**config.mk**
```make
export PLATFORM = ihp-sg13g2
export DESIGN_NAME = lab1_sweep_seq_flat
export DESIGN_NICKNAME = d
export VERILOG_FILES = /design/src/rtl/lab1_sweep_pkg.sv /design/src/rtl/lab1_sweep_seq_if.sv /design/src/rtl/lab1_rec_fifo.sv /design/src/rtl/lab1_sweep_seq.sv /design/src/flat_wrapper.sv
export SDC_FILE = /design/constraint.sdc
export NUM_CORES = 1
export LEC_CHECK = 0
export CAP_MARGIN = 20
export CELL_PAD_IN_SITES_DETAIL_PLACEMENT = 0
export CELL_PAD_IN_SITES_GLOBAL_PLACEMENT = 2
export CORE_AREA = 18 18 177 141
export DETAILED_ROUTE_END_ITERATION = 7
export DIE_AREA = 0 0 195 159
export DONT_BUFFER_PORTS = 1
export PLACE_DENSITY = 0.75
export SLEW_MARGIN = 0
export SYNTH_ARGS = -nofsm -noshare
export SYNTH_HDL_FRONTEND = slang
export SYNTH_SLANG_ARGS = --single-unit
```
**constraint.sdc**
```tcl
create_clock -name clk -period 1.9 [get_ports clk]
set_input_delay 0.095 -clock clk [delete_from_list [all_inputs] [get_ports clk]]
set_output_delay 0.095 -clock clk [all_outputs]
set_load 0.02 [all_outputs]
```
**src/rtl/lab1_sweep_pkg.sv**
```systemverilog
// ----------------------------------------------------------------------------
// lab1_sweep_pkg
// Shared definitions for the Lab1 sel-sweep sequencer: FSM state encoding,
// record field widths/offsets and the record width REC_W.
//
// Build option: LAB1_SWEEP_TIMESTAMP_EN
//   defined   -> REC_W = 32, rec_data[31:16] carries a 16-bit cycle timestamp
//   undefined -> REC_W = 16, no timestamp field
// ----------------------------------------------------------------------------
package lab1_sweep_pkg;

    typedef enum logic [2:0] {
        IDLE  = 3'd0,
        DRIVE = 3'd1,
        PUSH  = 3'd2,
        STALL = 3'd3,
        FIN   = 3'd4
    } state_e;

    // Operand / result widths of the Lab1_top instance being swept.
    localparam int X_W   = 3;
    localparam int Y_W   = 3;
    localparam int SEL_W = 2;
    localparam int OUT_W = 8;

    // Hold counter width; covers HOLD_CYCLES up to 255.
    localparam int CNT_W = 8;

    // Record layout: {dut_x, dut_y, dut_sel, sampled_out}, MSB = dut_x[2].
    localparam int OUT_LSB = 0;
    localparam int SEL_LSB = OUT_LSB + OUT_W;   // 8
    localparam int Y_LSB   = SEL_LSB + SEL_W;   // 10
    localparam int X_LSB   = Y_LSB + Y_W;       // 13
    localparam int BASE_W  = X_LSB + X_W;       // 16

`ifdef LAB1_SWEEP_TIMESTAMP_EN
    localparam int TS_W   = 16;
    localparam int TS_LSB = BASE_W;             // 16
    localparam int REC_W  = BASE_W + TS_W;      // 32
`else
    localparam int REC_W  = BASE_W;             // 16
`endif

    // Packs the timestamp-independent part of a record.
    function automatic logic [BASE_W-1:0] pack_base(
        input logic [X_W-1:0]   x,
        input logic [Y_W-1:0]   y,
        input logic [SEL_W-1:0] sel,
        input logic [OUT_W-1:0] res
    );
        return {x, y, sel, res};
    endfunction

endpackage

```
**src/rtl/lab1_sweep_seq_if.sv**
```systemverilog
// ----------------------------------------------------------------------------
// lab1_sweep_seq_if
// Record stream between the sweep sequencer (master) and a record consumer
// (slave).
//
// Handshake: rec_valid/rec_data are driven by the master; rec_ready by the
// slave. A record transfers on every clock edge where rec_valid && rec_ready.
// rec_valid never depends on rec_ready, and rec_data is stable while
// rec_valid is high and no transfer has occurred.
//
// Signals:
//   rec_valid  head record available
//   rec_ready  consumer accepts the head record
//   rec_data   head record, REC_W bits
// ----------------------------------------------------------------------------
interface lab1_sweep_seq_if;
    import lab1_sweep_pkg::*;

    logic             rec_valid;
    logic             rec_ready;
    logic [REC_W-1:0] rec_data;

    modport master (
        output rec_valid,
        output rec_data,
        input  rec_ready
    );

    modport slave (
        input  rec_valid,
        input  rec_data,
        output rec_ready
    );

endinterface

```
**src/rtl/lab1_rec_fifo.sv**
```systemverilog
// ----------------------------------------------------------------------------
// lab1_rec_fifo
// First-word-fall-through record buffer. The oldest entry is always presented
// on rd_data_o while rd_valid_o is high; rd_data_o reads as zero when empty.
// A write is accepted while full if a read happens in the same cycle.
//
// Parameters: WIDTH (entry width), DEPTH (power of two, >= 2)
// Ports:
//   clk, rst     clock, asynchronous active-high reset
//   wr_valid_i   write request
//   wr_ready_o   write will be accepted this cycle
//   wr_data_i    write data
//   rd_valid_o   buffer non-empty
//   rd_ready_i   consumer takes the head entry
//   rd_data_o    head entry
//   count_o      current occupancy
// ----------------------------------------------------------------------------
module lab1_rec_fifo #(
    parameter int WIDTH = 16,
    parameter int DEPTH = 4
) (
    input  logic                     clk,
    input  logic                     rst,
    input  logic                     wr_valid_i,
    output logic                     wr_ready_o,
    input  logic [WIDTH-1:0]         wr_data_i,
    output logic                     rd_valid_o,
    input  logic                     rd_ready_i,
    output logic [WIDTH-1:0]         rd_data_o,
    output logic [$clog2(DEPTH):0]   count_o
);

    localparam int AW = $clog2(DEPTH);
    localparam logic [AW:0] CNT_FULL = (AW+1)'(DEPTH);

    logic [WIDTH-1:0] mem_q [DEPTH];
    logic [AW-1:0]    wr_ptr_q;
    logic [AW-1:0]    rd_ptr_q;
    logic [AW:0]      count_q;

    logic full;
    logic pop;
    logic push;

    assign full       = (count_q == CNT_FULL);
    assign rd_valid_o = (count_q != '0);
    assign pop        = rd_valid_o && rd_ready_i;
    // A simultaneous pop frees the slot the write needs, even when full.
    assign wr_ready_o = !full || pop;
    assign push       = wr_valid_i && wr_ready_o;
    assign rd_data_o  = rd_valid_o ? mem_q[rd_ptr_q] : '0;
    assign count_o    = count_q;

    // Pointers are AW bits wide, so they wrap modulo DEPTH on their own.
    always_ff @(posedge clk or posedge rst) begin
        if (rst) begin
            wr_ptr_q <= '0;
            rd_ptr_q <= '0;
            count_q  <= '0;
        end else begin
            if (push) begin
                wr_ptr_q <= wr_ptr_q + 1'b1;
            end
            if (pop) begin
                rd_ptr_q <= rd_ptr_q + 1'b1;
            end
            case ({push, pop})
                2'b10:   count_q <= count_q + 1'b1;
                2'b01:   count_q <= count_q - 1'b1;
                default: count_q <= count_q;
            endcase
        end
    end

    // Storage needs no reset: contents are only visible while non-empty.
    always_ff @(posedge clk) begin
        if (push) begin
            mem_q[wr_ptr_q] <= wr_data_i;
        end
    end

endmodule

```
**src/rtl/lab1_sweep_seq.sv**
```systemverilog
// ----------------------------------------------------------------------------
// lab1_sweep_seq
// Sweeps the sel input of a Lab1_top instance through 0..3 for one latched
// (X, Y) pair. Each sel code is held HOLD_CYCLES cycles, then the instance
// output is sampled and a record {x, y, sel, out} is buffered in a FWFT FIFO
// that the consumer drains independently of the sweep.
//
// Build option: LAB1_SWEEP_TIMESTAMP_EN -- adds a free-running 16-bit cycle
// counter whose value at the sample cycle fills rec_data[31:16].
//
// Parameters: HOLD_CYCLES (1..255), FIFO_DEPTH (power of two, >= 2)
// Ports:
//   clk, rst         clock, asynchronous active-high reset
//   start            request one sweep (dropped while busy)
//   x_in, y_in       operands, latched when start is accepted
//   dut_x, dut_y     operands driven to the Lab1_top instance
//   dut_sel          sel driven to the Lab1_top instance
//   dut_out          result from the Lab1_top instance
//   rec              record stream (master side)
//   busy             sweep in progress
//   done             one-cycle pulse at the end of a sweep
//   dbg_state        current FSM state
//   dbg_count        current FIFO occupancy
// ----------------------------------------------------------------------------
module lab1_sweep_seq
    import lab1_sweep_pkg::*;
#(
    parameter int HOLD_CYCLES = 10,
    parameter int FIFO_DEPTH  = 4
) (
    input  logic                          clk,
    input  logic                          rst,
    input  logic                          start,
    input  logic [X_W-1:0]                x_in,
    input  logic [Y_W-1:0]                y_in,
    output logic [X_W-1:0]                dut_x,
    output logic [Y_W-1:0]                dut_y,
    output logic [SEL_W-1:0]              dut_sel,
    input  logic [OUT_W-1:0]              dut_out,
    lab1_sweep_seq_if.master              rec,
    output logic                          busy,
    output logic                          done,
    output state_e                        dbg_state,
    output logic [$clog2(FIFO_DEPTH):0]   dbg_count
);

    localparam logic [CNT_W-1:0]  HOLD_LAST = CNT_W'(HOLD_CYCLES - 1);
    localparam logic [SEL_W-1:0]  SEL_LAST  = '1;

    state_e             state_q;
    logic [CNT_W-1:0]   cnt_q;
    logic [X_W-1:0]     x_q;
    logic [Y_W-1:0]     y_q;
    logic [SEL_W-1:0]   sel_q;
    logic [OUT_W-1:0]   smp_q;
    logic               done_q;

    logic               sample;
    logic               wr_valid;
    logic               wr_ready;
    logic [REC_W-1:0]   wr_data;

    // The sample cycle is the last of the HOLD_CYCLES DRIVE cycles.
    assign sample   = (state_q == DRIVE) && (cnt_q == HOLD_LAST);
    assign wr_valid = (state_q == PUSH) || (state_q == STALL);

    // ------------------------------------------------------------------
    // Sweep FSM
    // ------------------------------------------------------------------
    always_ff @(posedge clk or posedge rst) begin
        if (rst) begin
            state_q <= IDLE;
            cnt_q   <= '0;
            x_q     <= '0;
            y_q     <= '0;
            sel_q   <= '0;
            smp_q   <= '0;
            done_q  <= 1'b0;
        end else begin
            done_q <= 1'b0;
            case (state_q)
                IDLE: begin
                    if (start) begin
                        x_q     <= x_in;
                        y_q     <= y_in;
                        sel_q   <= '0;
                        cnt_q   <= '0;
                        state_q <= DRIVE;
                    end
                end
                DRIVE: begin
                    cnt_q <= cnt_q + 1'b1;
                    if (sample) begin
                        smp_q   <= dut_out;
                        state_q <= PUSH;
                    end
                end
                PUSH, STALL: begin
                    // The record stays in smp_q/sel_q until the FIFO takes
                    // it, so a stall neither drops nor repeats it.
                    if (wr_ready) begin
                        if (sel_q == SEL_LAST) begin
                            done_q  <= 1'b1;
                            state_q <= FIN;
                        end else begin
                            sel_q   <= sel_q + 1'b1;
                            cnt_q   <= '0;
                            state_q <= DRIVE;
                        end
                    end else begin
                        state_q <= STALL;
                    end
                end
                FIN: begin
                    state_q <= IDLE;
                end
                default: begin
                    state_q <= IDLE;
                end
            endcase
        end
    end

    // ------------------------------------------------------------------
    // Record assembly
    // ------------------------------------------------------------------
`ifdef LAB1_SWEEP_TIMESTAMP_EN
    logic [TS_W-1:0] ts_q;
    logic [TS_W-1:0] ts_smp_q;

    // Free-running; wraps 0xFFFF -> 0. Captured alongside dut_out.
    always_ff @(posedge clk or posedge rst) begin
        if (rst) begin
            ts_q     <= '0;
            ts_smp_q <= '0;
        end else begin
            ts_q <= ts_q + 1'b1;
            if (sample) begin
                ts_smp_q <= ts_q;
            end
        end
    end

    assign wr_data = {ts_smp_q, pack_base(x_q, y_q, sel_q, smp_q)};
`else
    assign wr_data = pack_base(x_q, y_q, sel_q, smp_q);
`endif

    // ------------------------------------------------------------------
    // Record buffer
    // ------------------------------------------------------------------
    lab1_rec_fifo #(
        .WIDTH (REC_W),
        .DEPTH (FIFO_DEPTH)
    ) u_fifo (
        .clk        (clk),
        .rst        (rst),
        .wr_valid_i (wr_valid),
        .wr_ready_o (wr_ready),
        .wr_data_i  (wr_data),
        .rd_valid_o (rec.rec_valid),
        .rd_ready_i (rec.rec_ready),
        .rd_data_o  (rec.rec_data),
        .count_o    (dbg_count)
    );

    assign dut_x     = x_q;
    assign dut_y     = y_q;
    assign dut_sel   = sel_q;
    assign busy      = (state_q != IDLE);
    assign done      = done_q;
    assign dbg_state = state_q;

endmodule

```
**src/flat_wrapper.sv**
```systemverilog
// flat-port wrapper written by rule: the top's interface ports become plain ports
module lab1_sweep_seq_flat import lab1_sweep_pkg::*;
#(
    parameter int HOLD_CYCLES = 10,
    parameter int FIFO_DEPTH  = 4
)
  (clk, rst, start, x_in, y_in, dut_x, dut_y, dut_sel, dut_out, busy, done, dbg_state, dbg_count, rec_rec_valid, rec_rec_data, rec_rec_ready);
  lab1_sweep_seq_if rec_i ();
  input  logic clk;
  input  logic rst;
  input  logic start;
  input  logic [X_W-1:0] x_in;
  input  logic [Y_W-1:0] y_in;
  output logic [X_W-1:0] dut_x;
  output logic [Y_W-1:0] dut_y;
  output logic [SEL_W-1:0] dut_sel;
  input  logic [OUT_W-1:0] dut_out;
  output logic busy;
  output logic done;
  output state_e dbg_state;
  output logic [$clog2(FIFO_DEPTH):0] dbg_count;
  output wire logic [$bits(rec_i.rec_valid)-1:0] rec_rec_valid;
  output wire logic [$bits(rec_i.rec_data)-1:0] rec_rec_data;
  input wire logic [$bits(rec_i.rec_ready)-1:0] rec_rec_ready;
  assign rec_rec_valid = rec_i.rec_valid;
  assign rec_rec_data = rec_i.rec_data;
  assign rec_i.rec_ready = rec_rec_ready;
  lab1_sweep_seq #(.HOLD_CYCLES(HOLD_CYCLES), .FIFO_DEPTH(FIFO_DEPTH)) u_core (.clk(clk), .rst(rst), .start(start), .x_in(x_in), .y_in(y_in), .dut_x(dut_x), .dut_y(dut_y), .dut_sel(dut_sel), .dut_out(dut_out), .rec(rec_i), .busy(busy), .done(done), .dbg_state(dbg_state), .dbg_count(dbg_count));
endmodule
```
==> metrics.md, run 1 <==
| Metric | Value |
|---|---|
| Combinational share of power | 9.7% |
| Final layout net count | ~460 |
| Startpoint Class | flip-flop |
| Mapped Area | 8370 µm² |
| Commonest non-fill, non-tap cells in the layout | 99 x dfrbpq_1, 80 x mux2_1, 64 x tiehi |
| Ys Warns | 1 |
| Mux share of post-synthesis cell area | between 20% and 30% |
| Failing checks | max-fanout violations |
| Compound-cell area share of the yosys netlist | 2.75% |
| Clock Latency Late Sink | 300 ps |
| Worst Tran Pin Value | 429 ps |
| CP Class | reg -> reg |
| Clock-pin slew on the worst setup and hold paths | 30 ps |
| Total power draw | about 5.3 mW |
| Maximum VDD drop | roughly 8 mV |
| Reg power frac | between 50% and 60% |
| Largest net degree at the start of global routing | 17 |
| Metal2 wire length | 7.09 mm |
| Synthesized area per cell | around 26 µm² |
| RSZ-0062 raised after global routing | false |
| Antenna Nets Post-Route | 0 |
| Psw | roughly 820 µW |
| Clock share of power | between 30% and 40% |
| Initial antenna violation count | 0 |
| WL/cell | 30.1 µm |
| Tapcells | 0 |
| Most common cell after layout, fill and taps aside | dfrbpq_1 |
| CP endpoint kind | flip-flop |
| Final TNS setup | 0 ps |
| Post-synthesis to final-layout area growth | 17.5% |
| Slew Viols, Final | 0 |
| Final Hold Fails | 0 |
| Iter 0 DRT Violations | around 110 |
| Routed Metal3 length | roughly 6.4 mm |
| Share of layout cells above drive strength 1 | 6.89% |
| First-pass detailed-route iteration total | 4 |
| Die width | 195 µm |
| CP bufs+invs | 1 |
| Die height | 159 µm |
| Clock Path Buffers | 2 |
| IO Count | 51 |
| DR top layer | Metal4 |
| Antenna diode count | 0 |
| Largest family of logic cells by synthesized area | multiplexers |
| Die area | ~31000 µm² |
| Peak Freq | about 670 MHz |
| Vias in the first global route | between 3000 and 4000 |
| Metal4 wire len | 22 µm |
| Required time at the endpoint of the critical path | between 2000 and 2500 ps |
| Dpl ws | 376 ps |
| Root Driver | buf_8 |
| CTS resizes | 0 |
| Filler instances | between 1000 and 1500 |
| Clock Sinks | 99 |
| First-pass GRT wire length | 21.5 mm |
| FP Rows | 32 |
| Reg2Reg Setup Slack | just under 400 ps |
| Core area | between 15000 and 20000 µm² |
| Sw frac | between 15 and 20% |
| PnR worst setup slack | 397 ps |
| Vias | 2685 |
| Flops & latches, synth | just under 100 |
| Simple-gate portion of the synthesized area | 9.11% |
| Grt total ovfl | 0 |
| Detailed placement HPWL | 9.90 mm |
| Final period utilization | 79.1% |
| Max-fanout violation count | 1 |
| Routed vias/inst | 5.97 |
| Synth Instances | 327 |
| Final setup vio count | 0 |
| GRT Resource Usage Total | approximately 6.2% |
| CTS tree | done |
| Crit path max fanout | 8 |
| HP Class | in -> reg |
| Skew final | approximately 7.1 ps |
| Max stage delay on crit path | 400 ps |
| Relative slew margins | slightly above 80% |
| Slowest stage cell, crit path | nand3b_1 |
| Xor and xnor fraction of the mapped netlist area | 1.39% |
| PortBufs | 0 |
| Critical-path cell list | nor2b_1 -> a21oi_2 -> nand3b_1 -> buf_1 -> mux2_1 |
| P_int | 4.50 mW |
| Outcome | finished, violations left |
| H-tree depth | 4 |
| Number of remaining DRC errors | 0 |
| Crit path max-delay family | simple AND/OR/NAND/NOR gates |
| Pwr dens | 542 nW/µm² |
| Distinct cells, synth | 33 |
| Starting Density | 43.7% |
| Sequential share of the synthesized area | roughly 58% |
| Minimum clock period | 1500 ps |
| DRT Wirelength | 13.5 mm |
| Leak | ~650 nW |
| CTS Buf Count | 17 |
| Max Cap Viol | 0 |
| Critical path arrival | 1680 ps |
| Routability congestion estimate | 0.473 |
## Yosys cell counts (all sizes together)
cell | number | share of area (%)
nor2b | 20 | 2.2
inv | 6 | 0.39
or2 | 3 | 0.33
nor3 | 3 | 0.50
nand4 | 6 | 0.78
tiehi | 1 | 0.087
nand2 | 11 | 1.0
a21o | 4 | 0.61
mux2 | 80 | 17
a21oi | 7 | 0.82
or3 | 4 | 0.61
nand2b | 3 | 0.33
buf | 16 | 3.7
o21ai | 9 | 0.98
nand3b | 6 | 0.91
xor2 | 4 | 0.69
and3 | 3 | 0.46
mux4 | 16 | 7.3
and2 | 1 | 0.11
a221oi | 2 | 0.35
nor2 | 13 | 1.2
dfrbpq | 99 | 58
and4 | 1 | 0.17
nand3 | 5 | 0.54
xnor2 | 4 | 0.69
## state kept, by name, indices dropped and copies added (netlist names)
register and count:
u_core.u_fifo.rd_ptr_q 2, u_core.done 1, u_core.dbg_state 3, u_core.dut_y 3, u_core.u_fifo.count_o 3, u_core.dut_x 3
u_core.dut_sel 2, u_core.smp_q 8, u_core.u_fifo.mem_q 64, u_core.u_fifo.wr_ptr_q 2, u_core.cnt_q 8
## worst min-delay path, cell delays in order
cell and delay [ps]:
mux2_1 100, o21ai_1 40, o21ai_1 50
## what timing repair did
action	in CTS	in global routing
setup buffers	0	0
hold endpoints to repair	20	0
hold buffers	16	0
## cell families (layout without fill, tap and decap cells)
| group | after synthesis | in the layout |
|---|---|---|
| flip-flops | 99 | 99 |
| multiplexers | 96 | 96 |
| AND/OR/NAND/NOR | 79 | 79 |
| AO/OA/AOI/OAI | 22 | 22 |
| buffers and inverters | 22 | 82 |
| XOR/XNOR | 8 | 8 |
| other | 1 | 64 |
## through the flow
stage          instance area (µm²)  instances  util, %  hold WS, ps
3_5_place_dp                  8750        404     45.7          223
3_3_place_gp                  8750        404     45.7          217
6_report                      9830        450     51.3         20.3
4_1_cts                       9830        450     51.3         3.20
5_1_grt                       9830        450     51.3         5.34
2_1_floorplan                 8830        390        -          224
## area by class of cell
type	instances	area (µm²)	share of cell area, %
sequential	99	4850	49.3
clock inverter	13	70.8	0.720
inverter	6	32.7	0.332
timing repair buffer	46	494	5.02
clock buffer	17	749	7.62
tie	64	464	4.72
multi-input combinational	205	3170	32.2
## power groups by stage
stage               Clock, mW  Sequential, mW  Combinational [mW]
CTS                      1.95            2.89               0.520
global placement            0            2.92               0.499
detailed placement          0            2.92               0.499
floorplan                   0            2.87               0.479
global route             2.04            2.89               0.536
finish                   1.92            2.89               0.517
## routing by layer
layer	vias to the layer above	global-route usage (%)
Metal5	-	0
Metal2	1232	14.7
Metal4	0	0
Metal1	1447	-
Metal3	6	10.7
## path summary, 6_finish.rpt
kind                            depth (start not counted)                  startpoint                          to
max in group asynchronous                               4                         rst             u_core.smp_q[0]
worst min-delay path                                    3               rec_rec_ready    u_core.u_fifo.count_o[0]
worst min register to register                          1  u_core.u_fifo.mem_q[0][14]  u_core.u_fifo.mem_q[0][14]
min in group asynchronous                               2                         rst                 u_core.done
worst max register to register                          5    u_core.u_fifo.count_o[2]   u_core.u_fifo.mem_q[1][3]
worst max-delay path                                    5    u_core.u_fifo.count_o[2]   u_core.u_fifo.mem_q[1][3]
No activity file was read; power rests on OpenSTA's default activity.
==> run 2: changes to the inputs <==
--- a/config.mk
+++ b/config.mk
@@ -8,11 +8,11 @@
 export CAP_MARGIN = 20
 export CELL_PAD_IN_SITES_DETAIL_PLACEMENT = 0
 export CELL_PAD_IN_SITES_GLOBAL_PLACEMENT = 2
-export CORE_AREA = 18 18 177 141
+export CORE_AREA = 18 18 182 145
 export DETAILED_ROUTE_END_ITERATION = 7
-export DIE_AREA = 0 0 195 159
+export DIE_AREA = 0 0 200 163
 export DONT_BUFFER_PORTS = 1
-export PLACE_DENSITY = 0.75
+export PLACE_DENSITY = 0.74
 export SLEW_MARGIN = 0
 export SYNTH_ARGS = -nofsm -noshare
 export SYNTH_HDL_FRONTEND = slang
==> constraint.sdc (replaced) <==
create_clock -name clk -period 1.35 [get_ports clk]
set_input_delay 0.0675 -clock clk [delete_from_list [all_inputs] [get_ports clk]]
set_output_delay 0.0675 -clock clk [all_outputs]
set_load 0.02 [all_outputs]
==> metrics.md, run 2 (synthesized netlist as in run 1, its figures left out) <==
| Metric | Value |
|---|---|
| Final period utilization | 90.3% (+11 points) |
| Share of layout cells above drive strength 1 | 11.1% (+4.2 points) |
| Routed vias/inst | 5.97 (+0.12%) |
| Starting Density | 41.0% (-2.7 points) |
| Die width | 200 µm (+2.6%) |
| Clock-pin slew on the worst setup and hold paths | 30 ps (about the same) |
| Maximum VDD drop | 9.55 mV (+19%) |
| Outcome | finished, violations left |
| First-pass GRT wire length | 21.8 mm (+1.1%) |
| Leak | 717 nW (+10%) |
| DRT Wirelength | 13.9 mm (+3.0%) |
| Largest Register | u_core.u_fifo.mem_q |
| Minimum clock period | 1220 ps (-283 ps) |
| Initial antenna violation count | 0 (unchanged) |
| Top Registers | u_core.u_fifo.mem_q (64), u_core.cnt_q (8), u_core.smp_q (8) |
| Skew final | 19.2 ps (+12.1 ps) |
| P_int | 6.35 mW (+41%) |
| H-tree depth | 4 (unchanged) |
| Routability congestion estimate | 0.479 (+1.3%) |
| Worst Tran Pin Value | 286 ps (-143 ps) |
| Antenna diode count | 0 (unchanged) |
| Reg2reg start | u_core.dbg_state[1] |
| Clock Latency Late Sink | 300 ps (about the same) |
| Clock Sinks | 99 (unchanged) |
| Most common cell after layout, fill and taps aside | dfrbpq_1 |
| Commonest non-fill, non-tap cells in the layout | 99 x dfrbpq_1, 80 x mux2_1, 64 x tiehi |
| CP Class | reg -> reg |
| Tapcells | 0 (unchanged) |
| PortBufs | 0 (unchanged) |
| Fin cells | 461 (+2.4%) |
| FP Rows | 33 (+3.1%) |
| Startpoint Class | flip-flop |
| Relative slew margins | 88.6% (+5.7 points) |
| Slew Viols, Final | 0 (unchanged) |
| Placed Instances | 412 (+2.0%) |
| Peak Freq | 820 MHz (+23%) |
| CTS tree | done |
| First-pass detailed-route iteration total | 4 (unchanged) |
| CP endpoint kind | flip-flop |
| Number of remaining DRC errors | 0 (unchanged) |
| Die height | 163 µm (+2.5%) |
| GRT Resource Usage Total | 6.04% (-0.21 points) |
| IO Count | 51 (unchanged) |
| Post-synthesis to final-layout area growth | 19.4% |
| Critical path arrival | 1400 ps (-280 ps) |
| Sw frac | 15.5% (+0.038 points) |
| Grt total ovfl | 0 (unchanged) |
| Max-fanout violation count | 1 (unchanged) |
| Max Cap Viol | 0 (unchanged) |
| Hold_ws | 24.9 ps (+4.56 ps) |
| Psw | 1.16 mW (+41%) |
| Final Hold Fails | 0 (unchanged) |
| Die area | 32600 µm² (+5.1%) |
| Final setup vio count | 0 (unchanged) |
| Final layout net count | 468 (+2.4%) |
| Required time at the endpoint of the critical path | 1530 ps (-550 ps) |
| Antenna Nets Post-Route | 0 (unchanged) |
| Crit path max fanout | 7 (-1) |
| Clock share of power | 36.0% (about the same) |
| Reg power frac | 53.6% (-0.6 points) |
| Root Driver | buf_8 |
| Reg2Reg Setup Slack | 130 ps (-270 ps) |
| Largest net degree at the start of global routing | 17 (unchanged) |
| Combinational share of power | 10.3% (+0.6 points) |
| Max reg flops | 64 (unchanged) |
| Vias in the first global route | 3048 (-1.2%) |
| Vias | 2754 (+2.6%) |
| WL/cell | 30.2 µm (+0.51%) |
| Worst reg2reg path endpoint | u_core.u_fifo.mem_q[1][4] |
| RSZ-0062 raised after global routing | false |
| Detailed placement HPWL | 9.89 mm (-0.11%) |
| Pwr dens | 751 nW/µm² (+39%) |
| Core area | 20400 µm² (+6.6%) |
| Worst reg2reg path depth | 5 (unchanged) |
| HP Class | in -> async |
| CTS Buf Count | 17 (unchanged) |
| Clock Path Buffers | 2 (unchanged) |
| Iter 0 DRT Violations | 95 (-10%) |
| Failing checks | max-fanout violations |
[run 2: per-stage QoR]
step / setup slack, ps / util (%) / setup TNS, ps / power [mW] / instance area, µm²
after floorplan: 133 / - / 0 / 4.72 / 8830
after global placement: 52.0 / 43.2 / 0 / 4.81 / 8810
after detailed placement: 85.1 / 43.2 / 0 / 4.81 / 8810
after CTS: -0.731 / 48.5 / -0.731 / 7.54 / 9910
after global routing: 0.387 / 48.9 / 0 / 7.71 / 9990
final: 130 / 48.9 / 0 / 7.51 / 9990
[run 2: final cells by class]
cell class / instances / area [µm²]
clock inverters: 13 / 70.8
multi-input cells: 205 / 3210
fillers: 1116 / 10400
repair buffers: 57 / 621
clock buffers: 17 / 749
inverters: 6 / 32.7
tie cells: 64 / 464
flip-flops and latches: 99 / 4850
[run 2: worst max path at each step]
stage | startpoint | end | slack, ps | depth (start not counted)
after floorplan | u_core.dbg_state[1] | u_core.u_fifo.mem_q[3][9] | 130 | 7
after global placement | u_core.u_fifo.count_o[2] | u_core.u_fifo.rd_ptr_q[1] | 50 | 5
after detailed placement | u_core.dbg_state[1] | u_core.u_fifo.mem_q[1][4] | 90 | 5
after CTS | u_core.u_fifo.count_o[0] | rec_rec_data[13] | -0.7 | 5
after global routing | u_core.u_fifo.rd_ptr_q[1] | rec_rec_data[6] | 0.4 | 3
final | u_core.dbg_state[1] | u_core.u_fifo.mem_q[1][4] | 130 | 5
[run 2: power by group through the flow]
stage               logic [mW]  clock network [mW]  registers (mW)
floorplan                0.675                   0            4.05
global placement         0.746                   0            4.06
detailed placement       0.744                   0            4.07
CTS                      0.777                2.74            4.03
global route             0.806                2.87            4.03
finish                   0.776                2.70            4.03
[run 2: timing repair]
item	CTS	global route
gates resized for setup	0	17
setup buffers	2	0
hold buffers	15	2
pin swaps	1	0
hold endpoints to repair	19	1
endpoints found under the setup margin	17	20
[run 2: routing by layer]
metal   GRT usage, %  vias to the layer above  wire, µm
Metal5             0                        -         0
Metal4             0                        0       328
Metal3          10.2                       31      6450
Metal2          14.4                     1255      7150
Metal1             -                     1468         -
[run 2: worst max-delay path, cell delays in order, from the launching register on]
cell and delay, ps:
dfrbpq_1 250, nand2b_1 130, a21oi_2 130, nand3b_1 170, buf_1 250, mux2_1 190
==> run 3: changes to the inputs <==
--- a/config.mk
+++ b/config.mk
@@ -13,6 +13,8 @@
 export DIE_AREA = 0 0 200 163
 export DONT_BUFFER_PORTS = 1
 export PLACE_DENSITY = 0.74
+export RECOVER_POWER = 50
+export REMOVE_ABC_BUFFERS = 1
 export SLEW_MARGIN = 0
 export SYNTH_ARGS = -nofsm -noshare
 export SYNTH_HDL_FRONTEND = slang
==> metrics.md, run 3 (synthesized netlist as in run 1, its figures left out) <==
| Metric | Value |
|---|---|
| PortBufs | 0 (unchanged) |
| Required time at the endpoint of the critical path | 1280 ps (-250 ps) |
| Placed Instances | 418 (+1.5%) |
| Outcome | finished, violations left |
| Max-fanout violation count | 1 (unchanged) |
| Clock Path Buffers | 2 (unchanged) |
| Crit path max fanout | 8 (+1) |
| Slew Viols, Final | 0 (unchanged) |
| GRT Resource Usage Total | 5.99% (-0.054 points) |
| Core area | 20400 µm² (unchanged) |
| Reg2reg start | u_core.dbg_state[1] |
| Minimum clock period | 1220 ps (-1.86 ps) |
| PnR worst setup slack | 132 ps (+1.86 ps) |
| Dpl ws | 172 ps (+87.1 ps) |
| Leak | 719 nW (+0.27%) |
| CTS Buf Count | 17 (unchanged) |
| Post-synthesis to final-layout area growth | 19.7% |
| Worst hold path depth | 3 |
| Placed Area | 8930 µm² (+1.3%) |
| Largest Register | u_core.u_fifo.mem_q |
| Final setup vio count | 0 (unchanged) |
| Critical path arrival | 1150 ps (-250 ps) |
| Top Registers | u_core.u_fifo.mem_q (64), u_core.cnt_q (8), u_core.smp_q (8) |
| CTS tree | done |
| DRT Wirelength | 13.7 mm (-1.9%) |
| HP Class | in -> reg |
| FP Rows | 33 (unchanged) |
| CP Class | reg -> out |
| Final period utilization | 90.2% (-0.14 points) |
| Antenna diode count | 0 (unchanged) |
| Startpoint Class | flip-flop |
| Pwr dens | 751 nW/µm² (about the same) |
| Relative slew margins | 88.6% (about the same) |
| First-pass detailed-route iteration total | 4 (unchanged) |
| IO Count | 51 (unchanged) |
| Routability congestion estimate | 0.466 (-2.8%) |
| H-tree depth | 4 (unchanged) |
| Maximum VDD drop | 13.8 mV (+44%) |
| Vias in the first global route | 3005 (-1.4%) |
| Final layout net count | 471 (+0.64%) |
| Die area | 32600 µm² (unchanged) |
| Worst Tran Pin Value | 286 ps (-0.0744 ps) |
| Antenna Nets Post-Route | 0 (unchanged) |
| Final Cell Area | 10000 µm² (+0.20%) |
| Clock-pin slew on the worst setup and hold paths | 30 ps (about the same) |
| Starting Density | 41.0% (unchanged) |
| Die height | 163 µm (unchanged) |
| Clock Sinks | 99 (unchanged) |
| Clock Latency Late Sink | 300 ps (about the same) |
| Vias | 2692 (-2.3%) |
| Total power draw | 7.52 mW (+0.12%) |
| Root Driver | buf_8 |
| RSZ-0062 raised after global routing | false |
| Worst reg2reg path endpoint | u_core.u_fifo.mem_q[3][7] |
| Hold_ws | 31.2 ps (+6.27 ps) |
| Routed vias/inst | 5.80 (-2.9%) |
| Postcts setup bufs | 0 (-2) |
| Initial antenna violation count | 0 (unchanged) |
| Failing checks | max-fanout violations |
| Largest net degree at the start of global routing | 17 (unchanged) |
| Max Cap Viol | 0 (unchanged) |
| Fin cells | 464 (+0.65%) |
| Reg2Reg Setup Slack | 180 ps (+50 ps) |
| Share of layout cells above drive strength 1 | 9.91% (-1.1 points) |
| WL/cell | 29.5 µm (-2.5%) |
| Die width | 200 µm (unchanged) |
| Final Hold Fails | 0 (unchanged) |
| Worst reg2reg path depth | 5 (unchanged) |
| Peak Freq | 821 MHz (+0.15%) |
| Iter 0 DRT Violations | 102 (+7.4%) |
| Max reg flops | 64 (unchanged) |
| Skew final | 3.03 ps (-16.2 ps) |
| Hold Startpoint | rec_rec_ready |
| First-pass GRT wire length | 21.4 mm (-1.4%) |
| Detailed placement HPWL | 9.95 mm (+0.66%) |
| Number of remaining DRC errors | 0 (unchanged) |
| CP endpoint kind | output pin |
| Grt total ovfl | 0 (unchanged) |
| Tapcells | 0 (unchanged) |
| Commonest non-fill, non-tap cells in the layout | 98 x dfrbpq_1, 80 x mux2_1, 64 x tiehi |
| Most common cell after layout, fill and taps aside | dfrbpq_1 |
| Worst Hold End | u_core.u_fifo.count_o[1] |
[run 3: area by class of cell]
| cell class | count | area, µm² |
|---|---|---|
| tie | 64 | 464 |
| fill | 1115 | 10400 |
| clock inverter | 13 | 70.8 |
| clock buffer | 17 | 749 |
| timing repair buffer | 60 | 675 |
| inverter | 6 | 32.7 |
| sequential | 99 | 4850 |
| multi-input combinational | 205 | 3170 |
[run 3: power breakdown]
part / internal [mW] / switching [mW]
registers: 4.00 / 0.0625
clock network: 1.80 / 0.891
logic: 0.561 / 0.202
[run 3: layer usage]
layer	track usage (%)	routed length (µm)	vias to the layer above	share of wire (%)
Metal2	14.0	7160	1210	52
Metal5	0	0	-	0
Metal1	-	-	1476	-
Metal4	0	18	0	0.13
Metal3	10.3	6500	6	48
[run 3: how the worst max path moves through the flow]
stage | start | endpoint | depth (start not counted)
4_1_cts | u_core.u_fifo.count_o[2] | rec_rec_data[10] | 5
2_1_floorplan | u_core.dbg_state[1] | u_core.u_fifo.mem_q[1][0] | 4
5_1_grt | u_core.u_fifo.count_o[0] | rec_rec_data[4] | 5
3_5_place_dp | u_core.dbg_state[1] | u_core.u_fifo.mem_q[3][4] | 5
6_report | u_core.u_fifo.count_o[0] | rec_rec_data[15] | 5
3_3_place_gp | u_core.dbg_state[1] | u_core.u_fifo.mem_q[3][14] | 5
[run 3: per-stage QoR]
step           TNS, ps  util [%]
2_1_floorplan   -13220         -
3_3_place_gp         0      43.7
3_5_place_dp         0      43.7
4_1_cts          -12.6      49.0
5_1_grt              0      49.0
6_report             0      49.0
[run 3: worst max-delay path, cell delays in order (launching register included)]
cell and delay, ps:
dfrbpq_1 170, buf_2 130, nor3_2 140, buf_4 160, buf_4 130, nor2b_1 110
[run 3: timing repair]
action                                  in CTS  in global routing
endpoints found under the setup margin       8                 11
hold buffers                                16                  0
gates resized for setup                      2                  4
hold endpoints to repair                    20                  0
cloned                                       0                  0
